### config.mk
export PLATFORM = asap7
export DESIGN_NAME = mc_bus_if_flat
export DESIGN_NICKNAME = d
export VERILOG_FILES = /design/src/rtl/mc_bus_if_if.sv /design/src/rtl/mc_bus_if.sv /design/src/flat_wrapper.sv
export SDC_FILE = /design/constraint.sdc
export NUM_CORES = 1
export LEC_CHECK = 0
export BUFFER_PORTS_ARGS = -buffer_cell BUFx2_ASAP7_75t_R
export CORE_MARGIN = 1
export CORE_UTILIZATION = 45
export CORNER = BC
export CTS_BUF_LIST = BUFx8_ASAP7_75t_R
export DETAILED_ROUTE_END_ITERATION = 16
export PLACE_DENSITY = 0.74
export SLEW_MARGIN = 20
export SYNTH_ARGS = -nofsm -noshare
export SYNTH_HDL_FRONTEND = slang
export SYNTH_SLANG_ARGS = --single-unit
### constraint.sdc
# times in ps, capacitances in fF
create_clock -name clk -period 240 [get_ports clk]
set_input_delay 48 -clock clk [delete_from_list [all_inputs] [get_ports clk]]
set_output_delay 48 -clock clk [all_outputs]
set_load 2 [all_outputs]
### src/rtl/mc_bus_if_if.sv
// Bus bundle between the MCU-side pins / register fabric and mc_bus_if.
// The slave modport is the view taken by mc_bus_if itself.
interface mc_bus_if_if #(
  parameter int DW = 16,
  parameter int AW = 6
);
  logic          mc_ce;
  logic          mc_oe;
  logic          mc_we;
  logic [AW-1:0] mc_add;
  logic [DW-1:0] mc_data_in;
  logic [DW-1:0] mc_data_out;
  logic          mc_data_oe;
  logic          wr_strobe;
  logic [AW-1:0] wr_addr;
  logic [DW-1:0] wr_data;
  logic          fifo_push;
  logic [DW-1:0] fifo_data;
  logic          fifo_full;
  logic          rd_strobe;
  logic [AW-1:0] rd_addr;
  logic [DW-1:0] rd_data;
  logic          overrun;
  logic          proto_err;
  logic          err_clr;

  modport slave (
    input  mc_ce, mc_oe, mc_we, mc_add, mc_data_in, fifo_full, rd_data, err_clr,
    output mc_data_out, mc_data_oe, wr_strobe, wr_addr, wr_data,
           fifo_push, fifo_data, rd_strobe, rd_addr, overrun, proto_err
  );

  modport master (
    output mc_ce, mc_oe, mc_we, mc_add, mc_data_in, fifo_full, rd_data, err_clr,
    input  mc_data_out, mc_data_oe, wr_strobe, wr_addr, wr_data,
           fifo_push, fifo_data, rd_strobe, rd_addr, overrun, proto_err
  );
endinterface

### src/rtl/mc_bus_if.sv
// MCU asynchronous parallel bus slave: synchronises strobes, turns writes into
// register strobes / FIFO pushes and reads into a request plus held read data.
module mc_bus_if #(
  parameter int                      MC_DATA_WIDTH = 16,
  parameter int                      MC_ADD_WIDTH  = 6,
  parameter int                      SYNC_STAGES   = 2,
  parameter logic [MC_ADD_WIDTH-1:0] FIFO_ADDR     = '0
) (
  input  logic        clk,
  input  logic        rst,
  mc_bus_if_if.slave  bus
);

  localparam logic [2:0] IDLE    = 3'd0;
  localparam logic [2:0] WR      = 3'd1;
  localparam logic [2:0] WR_WAIT = 3'd2;
  localparam logic [2:0] RD_REQ  = 3'd3;
  localparam logic [2:0] RD_CAP  = 3'd4;
  localparam logic [2:0] RD_HOLD = 3'd5;

  // Strobe channels: bit 0 = we, bit 1 = oe, bit 2 = ce
  logic [2:0] pin_raw;
  logic [2:0] synced;
  assign pin_raw = {bus.mc_ce, bus.mc_oe, bus.mc_we};

  genvar gi;
  generate
    for (gi = 0; gi < 3; gi++) begin : g_sync
      logic [SYNC_STAGES-1:0] sync_q;
      always_ff @(posedge clk or posedge rst) begin
        if (rst) sync_q <= '1;
        else     sync_q <= {sync_q[SYNC_STAGES-2:0], pin_raw[gi]};
      end
      assign synced[gi] = sync_q[SYNC_STAGES-1];
    end
  endgenerate

  logic we_s, oe_s, ce_s;
  assign we_s = synced[0];
  assign oe_s = synced[1];
  assign ce_s = synced[2];

  logic [1:0]               prev_q, prev_d;
  logic [SYNC_STAGES-1:0]   fill_q, fill_d;
  logic                     armed_q, armed_d;
  logic [2:0]               state_q, state_d;
  logic [MC_ADD_WIDTH-1:0]  addr_q, addr_d;
  logic [MC_DATA_WIDTH-1:0] data_q, data_d;
  logic [MC_DATA_WIDTH-1:0] rdata_q, rdata_d;
  logic                     oe_q, oe_d;
  logic                     overrun_q, overrun_d;
  logic                     proto_q, proto_d;
  logic                     we_fall, oe_fall, is_fifo, ovr_set, proto_set;

  // fill_q marks when the synchronisers hold real pin samples, so the
  // reset-value ones never count as "strobe seen high" for arming.
  assign we_fall = armed_q & prev_q[0] & ~we_s;
  assign oe_fall = armed_q & prev_q[1] & ~oe_s;
  assign is_fifo = (addr_q == FIFO_ADDR);

  always_comb begin
    prev_d    = {oe_s, we_s};
    fill_d    = {fill_q[SYNC_STAGES-2:0], 1'b1};
    armed_d   = armed_q | (fill_q[SYNC_STAGES-1] & we_s & oe_s);
    state_d   = state_q;
    addr_d    = addr_q;
    data_d    = data_q;
    rdata_d   = rdata_q;
    oe_d      = oe_q;
    ovr_set   = 1'b0;
    proto_set = 1'b0;
    case (state_q)
      IDLE: begin
        if (!ce_s) begin
          if (we_fall) begin
            addr_d    = bus.mc_add;
            data_d    = bus.mc_data_in;
            proto_set = ~oe_s;
            state_d   = WR;
          end else if (oe_fall && we_s) begin
            addr_d  = bus.mc_add;
            state_d = RD_REQ;
          end
        end
      end
      WR: begin
        ovr_set = is_fifo & bus.fifo_full;
        state_d = WR_WAIT;
      end
      WR_WAIT: if (we_s) state_d = IDLE;
      RD_REQ:  state_d = RD_CAP;
      RD_CAP: begin
        rdata_d = bus.rd_data;
        oe_d    = 1'b1;
        state_d = RD_HOLD;
      end
      RD_HOLD: begin
        proto_set = we_fall;
        if (oe_s) begin
          oe_d    = 1'b0;
          state_d = IDLE;
        end
      end
      default: state_d = IDLE;
    endcase
    // A set event in the same cycle as err_clr keeps the flag set
    overrun_d = ovr_set | (overrun_q & ~bus.err_clr);
    proto_d   = proto_set | (proto_q & ~bus.err_clr);
  end

  always_ff @(posedge clk or posedge rst) begin
    if (rst) begin
      prev_q    <= '1;
      fill_q    <= '0;
      armed_q   <= 1'b0;
      state_q   <= IDLE;
      addr_q    <= '0;
      data_q    <= '0;
      rdata_q   <= '0;
      oe_q      <= 1'b0;
      overrun_q <= 1'b0;
      proto_q   <= 1'b0;
    end else begin
      prev_q    <= prev_d;
      fill_q    <= fill_d;
      armed_q   <= armed_d;
      state_q   <= state_d;
      addr_q    <= addr_d;
      data_q    <= data_d;
      rdata_q   <= rdata_d;
      oe_q      <= oe_d;
      overrun_q <= overrun_d;
      proto_q   <= proto_d;
    end
  end

  assign bus.wr_strobe   = (state_q == WR) & ~is_fifo;
  assign bus.fifo_push   = (state_q == WR) & is_fifo & ~bus.fifo_full;
  assign bus.rd_strobe   = (state_q == RD_REQ);
  assign bus.wr_addr     = addr_q;
  assign bus.wr_data     = data_q;
  assign bus.fifo_data   = data_q;
  assign bus.rd_addr     = addr_q;
  assign bus.mc_data_out = rdata_q;
  assign bus.mc_data_oe  = oe_q;
  assign bus.overrun     = overrun_q;
  assign bus.proto_err   = proto_q;

endmodule

### src/flat_wrapper.sv
// flat-port wrapper written by rule: the top's interface ports become plain ports
module mc_bus_if_flat 
#(
  parameter int                      MC_DATA_WIDTH = 16,
  parameter int                      MC_ADD_WIDTH  = 6,
  parameter int                      SYNC_STAGES   = 2,
  parameter logic [MC_ADD_WIDTH-1:0] FIFO_ADDR     = '0
)
  (clk, rst, bus_mc_ce, bus_mc_oe, bus_mc_we, bus_mc_add, bus_mc_data_in, bus_fifo_full, bus_rd_data, bus_err_clr, bus_mc_data_out, bus_mc_data_oe, bus_wr_strobe, bus_wr_addr, bus_wr_data, bus_fifo_push, bus_fifo_data, bus_rd_strobe, bus_rd_addr, bus_overrun, bus_proto_err);
  mc_bus_if_if #(.DW(16), .AW(6)) bus_i ();
  input  logic clk;
  input  logic rst;
  input wire logic [$bits(bus_i.mc_ce)-1:0] bus_mc_ce;
  input wire logic [$bits(bus_i.mc_oe)-1:0] bus_mc_oe;
  input wire logic [$bits(bus_i.mc_we)-1:0] bus_mc_we;
  input wire logic [$bits(bus_i.mc_add)-1:0] bus_mc_add;
  input wire logic [$bits(bus_i.mc_data_in)-1:0] bus_mc_data_in;
  input wire logic [$bits(bus_i.fifo_full)-1:0] bus_fifo_full;
  input wire logic [$bits(bus_i.rd_data)-1:0] bus_rd_data;
  input wire logic [$bits(bus_i.err_clr)-1:0] bus_err_clr;
  output wire logic [$bits(bus_i.mc_data_out)-1:0] bus_mc_data_out;
  output wire logic [$bits(bus_i.mc_data_oe)-1:0] bus_mc_data_oe;
  output wire logic [$bits(bus_i.wr_strobe)-1:0] bus_wr_strobe;
  output wire logic [$bits(bus_i.wr_addr)-1:0] bus_wr_addr;
  output wire logic [$bits(bus_i.wr_data)-1:0] bus_wr_data;
  output wire logic [$bits(bus_i.fifo_push)-1:0] bus_fifo_push;
  output wire logic [$bits(bus_i.fifo_data)-1:0] bus_fifo_data;
  output wire logic [$bits(bus_i.rd_strobe)-1:0] bus_rd_strobe;
  output wire logic [$bits(bus_i.rd_addr)-1:0] bus_rd_addr;
  output wire logic [$bits(bus_i.overrun)-1:0] bus_overrun;
  output wire logic [$bits(bus_i.proto_err)-1:0] bus_proto_err;
  assign bus_i.mc_ce = bus_mc_ce;
  assign bus_i.mc_oe = bus_mc_oe;
  assign bus_i.mc_we = bus_mc_we;
  assign bus_i.mc_add = bus_mc_add;
  assign bus_i.mc_data_in = bus_mc_data_in;
  assign bus_i.fifo_full = bus_fifo_full;
  assign bus_i.rd_data = bus_rd_data;
  assign bus_i.err_clr = bus_err_clr;
  assign bus_mc_data_out = bus_i.mc_data_out;
  assign bus_mc_data_oe = bus_i.mc_data_oe;
  assign bus_wr_strobe = bus_i.wr_strobe;
  assign bus_wr_addr = bus_i.wr_addr;
  assign bus_wr_data = bus_i.wr_data;
  assign bus_fifo_push = bus_i.fifo_push;
  assign bus_fifo_data = bus_i.fifo_data;
  assign bus_rd_strobe = bus_i.rd_strobe;
  assign bus_rd_addr = bus_i.rd_addr;
  assign bus_overrun = bus_i.overrun;
  assign bus_proto_err = bus_i.proto_err;
  mc_bus_if #(.MC_DATA_WIDTH(MC_DATA_WIDTH), .MC_ADD_WIDTH(MC_ADD_WIDTH), .SYNC_STAGES(SYNC_STAGES), .FIFO_ADDR(FIFO_ADDR)) u_core (.clk(clk), .rst(rst), .bus(bus_i));
endmodule
==> impl_table.tex <==
\begin{tabular}{lr}
\hline
Metric & Value \\
\hline
\multicolumn{2}{l}{\textbf{Hold path}} \\
Kind of path behind the tightest hold check & input port to flip-flop \\
Hold\_sp & bus\_mc\_we \\
\multicolumn{2}{l}{\textbf{Drt}} \\
Routed via count & 2575 \\
Total length of routed wires & $\sim$700 um \\
1st-iter DRT viols & 34 \\
Wire length on M3 & 316 um \\
Drc violations & 0 \\
First-pass DRT Iterations & 3 \\
Length of routed M4 wiring & 91 um \\
M2 layer wirelength in the final routing & $\sim$250 um \\
Antenna viol nets, final & 0 \\
WL per Instance & 1.50 um \\
Vias/cell & 5.53 \\
\multicolumn{2}{l}{\textbf{Clock network}} \\
Clock buffer count from CTS & 5 \\
Cell chosen for the clock root & BUFx8\_ASAP7\_75t\_R \\
Later-pin clock latency in the skew report & 38 ps \\
Clock edge transition at the registers on the reported setup and hold paths & 16 ps \\
CTS Sinks & 55 \\
Deepest clock path buffer count & 2 \\
CTS Hold Bufs & 0 \\
TritonCTS clock tree & built \\
\# H-tree levels & 2 \\
\multicolumn{2}{l}{\textbf{Power and ir drop}} \\
Sequential Power Share & 38.0\% \\
P\_int & 1.08 mW \\
Pleak & roughly 22 nW \\
Worst supply voltage drop on vdd & 0.00812 V \\
Clock share of power & 13.6\% \\
Net switching power figure & 622 uW \\
Comb pwr share & between 40\% and 50\% \\
Total Power & approximately 1.7 mW \\
Total power per unit cell area & roughly 35000 nW/um\^{}2 \\
Switch share & 36.5\% \\
\multicolumn{2}{l}{\textbf{Finish}} \\
Area of the multi-input gates & approximately 11 sq um \\
Number of fill cells in the layout & 464 \\
Number of nets in the finished design & 444 \\
Fraction of layout cells with a size suffix above 1 & 42.3\% \\
Register cell area after layout & 20.8 sq um \\
Area Growth Syn to Fin & 30.6\% \\
Final antenna diode count & 0 \\
\multicolumn{2}{l}{\textbf{Synthesis}} \\
Library cells used by synthesis & 26 \\
Total of flip-flops plus latches after synthesis & 55 \\
Combined area of all synthesized cells & 37.2 sq um \\
Cell types with the largest area share after synthesis & DFFASRHQNx1\_ASAP7\_75t\_R, OA21x2\_ASAP7\_75t\_R, NAND2x1\_ASAP7\_75t\_R, INVx1\_ASAP7\_75t\_R, BUFx2\_ASAP7\_75t\_R \\
Average instance area after synthesis & 0.148 sq um \\
Number of cells produced by synthesis & approximately 250 \\
Warnings, synthesis & 1 \\
Portion of the post-synthesis area used by sequential elements & a little under three fifths \\
Most frequently used flop master after synthesis & DFFASRHQNx1\_ASAP7\_75t\_R \\
Top cells by instance count after synthesis & DFFASRHQNx1\_ASAP7\_75t\_R, INVx1\_ASAP7\_75t\_R, OA21x2\_ASAP7\_75t\_R \\
Most common cell in the synthesized netlist & DFFASRHQNx1\_ASAP7\_75t\_R \\
Synth top area share & 56.0\% \\
Fraction of synthesis flops using an asynchronous set or reset pin & 100\% \\
Post-synth top area cell & DFFASRHQNx1\_ASAP7\_75t\_R \\
\multicolumn{2}{l}{\textbf{STA}} \\
Finish-stage setup viols & 0 \\
Hold Worst Slack & 6.80 ps \\
Number of max-slew violations in the final report & 0 \\
Final hold vios & 0 \\
Fmax & 4280 MHz \\
Total negative setup slack & 0 ps \\
Actual transition at the worst max-transition pin & 59.9 ps \\
Minimum period implied by the final worst setup slack & 233 ps \\
Share of the clock period used by the worst path & 97.2\% \\
Clock skew & 2.26 ps \\
RSZ-0062 raised after global routing & no \\
Relative max-transition margin & 81.3\% \\
\multicolumn{2}{l}{\textbf{Floorplan}} \\
Die W & about 11 um \\
Standard cell core area & roughly 80 sq um \\
Vertical die dimension & 11.1 um \\
Die footprint & 123 sq um \\
Initial core utilization & between 40\% and 50\% \\
Number of top-level pins & 111 \\
Number of standard-cell rows in the floorplan & 33 \\
\multicolumn{2}{l}{\textbf{Place}} \\
HPWL after DPL & 556 um \\
Number of buffers added on ports & 110 \\
Final weighted congestion in routability-driven placement & 0.600 \\
\multicolumn{2}{l}{\textbf{Critical path}} \\
Reg-to-reg setup timing slack & 35 ps \\
Sort of element at the start of the critical path & flip-flop \\
Critical path startpoint & u\_core.bus.rd\_addr[4] \\
Worst EP required & 192 ps \\
Type of destination of the critical path & primary output \\
Critical register-to-register path startpoint & u\_core.state\_q[2] \\
Crit path DAT & roughly 190 ps \\
Kind of critical path & flip-flop to primary output \\
Highest net fanout along the worst path & 4 \\
\multicolumn{2}{l}{\textbf{Global routing}} \\
Gr ovfl total & 0 \\
Wire length of the first global-routing pass & $\sim$1100 um \\
Largest net degree at the start of global routing & 34 \\
Vias in the first global route & 2587 \\
Total routing resource utilization after global routing & 7.09\% \\
\multicolumn{2}{l}{\textbf{Flow run}} \\
Max cap viols & 0 \\
\multicolumn{2}{l}{\textbf{Run status}} \\
Outcome & completed \\
\hline
\end{tabular}
-- through the flow --
step                      instances  setup WS [ps]  cell area, sq um  util, %
after floorplan                 307           38.0              39.6        -
after global placement          455           47.6              46.9     58.4
after detailed placement        455           45.2              46.9     58.4
after CTS                       463           2.29              48.3     60.2
after global routing            466          0.469              48.6     60.5
final                           466           6.61              48.6     60.5
-- power by group through the flow --
stage | combinational, mW | sequential (mW) | clock, mW
after floorplan | 0.660 | 0.632 | 0
after global placement | 0.806 | 0.660 | 0
after detailed placement | 0.813 | 0.662 | 0
after CTS | 0.815 | 0.655 | 0.235
after global routing | 0.862 | 0.655 | 0.245
final | 0.824 | 0.647 | 0.231
-- metal layers --
layer  vias up  GRT usage (%)  share of wire (%)
M1         991              -                  -
M2        1338           14.6                 35
M3         190           13.2                 45
M4          56           3.98                 13
M5           0           3.41                6.3
M6           0              0                  0
M7           -              0                  0
-- registers in the layout, indices dropped and copies added (netlist names) --
signal and flops:
u_core.g_sync.sync_q 6, u_core.armed_q 1, u_core.bus.mc_data_oe 1, u_core.fill_q 2, u_core.prev_q 2, u_core.bus.overrun 1
u_core.bus.proto_err 1, u_core.bus.mc_data_out 16, u_core.bus.rd_addr 6, u_core.bus.fifo_data 16, u_core.state_q 3
-- timing repair --
action,CTS,global route
endpoints found under the hold margin,0,0
setup endpoints to repair,0,1
setup buffers,0,3
resized for setup,0,0
-- cell usage in the layout, fill, tap and decap left out --
cell type                 Yosys  layout
BUFx2_ASAP7_75t_R            22     110
TIEHIx1_ASAP7_75t_R           1      56
DFFASRHQNx1_ASAP7_75t_R      55      55
INVx1_ASAP7_75t_R            54      54
OA21x2_ASAP7_75t_R           39      39
NAND2x1_ASAP7_75t_R          35      35
AO21x1_ASAP7_75t_R            8       8
OR3x1_ASAP7_75t_R             5       5
BUFx8_ASAP7_75t_R             0       5
BUFx3_ASAP7_75t_R             3       5
AND4x1_ASAP7_75t_R            4       4
AND3x1_ASAP7_75t_R            3       3
BUFx6f_ASAP7_75t_R            5       3
OR5x1_ASAP7_75t_R             2       2
OAI21x1_ASAP7_75t_R           2       2
NOR2x1_ASAP7_75t_R            2       2
INVx5_ASAP7_75t_R             0       2
INVx2_ASAP7_75t_R             1       1
NAND3x2_ASAP7_75t_R           1       1
AO22x1_ASAP7_75t_R            1       1
AND5x1_ASAP7_75t_R            1       1
AO32x1_ASAP7_75t_R            1       1
OA211x2_ASAP7_75t_R           1       1
OR4x1_ASAP7_75t_R             1       1
OAI22x1_ASAP7_75t_R           1       1
OA22x2_ASAP7_75t_R            1       1
CKINVDCx5p33_ASAP7_75t_R      0       1
-- cell families (layout without fill, tap and decap cells) --
family	count (synthesis)	after routing	synth area share [%]
AO/OA/AOI/OAI	54	54	15.0
other	1	56	0.118
flip-flops	55	55	56.0
buffers and inverters	88	181	15.2
AND/OR/NAND/NOR	54	54	13.7
-- layout make-up --
type | instances | share of cell area (%)
clock inverter | 3 | 1.08
timing repair buffer | 118 | 18.3
inverter | 55 | 4.98
tie | 56 | 5.04
sequential | 55 | 42.9
multi-input combinational | 108 | 21.9
clock buffer | 5 | 1.80
tap | 66 | 3.96
-- path summary, 6_finish.rpt --
| kind | endpoint | cells after the start |
|---|---|---|
| worst max-delay path | bus_fifo_push | 5 |
| worst min-delay path | u_core.g_sync[0].sync_q[0] | 1 |
| worst max register to register | u_core.bus.fifo_data[0] | 6 |
| worst min register to register | u_core.g_sync[2].sync_q[1] | 1 |
| max in group asynchronous | u_core.bus.fifo_data[1] | 4 |
| min in group asynchronous | u_core.bus.mc_data_out[10] | 2 |
-- critical path, cell delays in order, from the launching register on --
cell,delay (ps)
DFFASRHQNx1_ASAP7_75t_R,40
INVx1_ASAP7_75t_R,12
OR5x1_ASAP7_75t_R,37
OR4x1_ASAP7_75t_R,32
NOR2x1_ASAP7_75t_R,9
BUFx2_ASAP7_75t_R,16
Power figures use the tool's default switching activity.
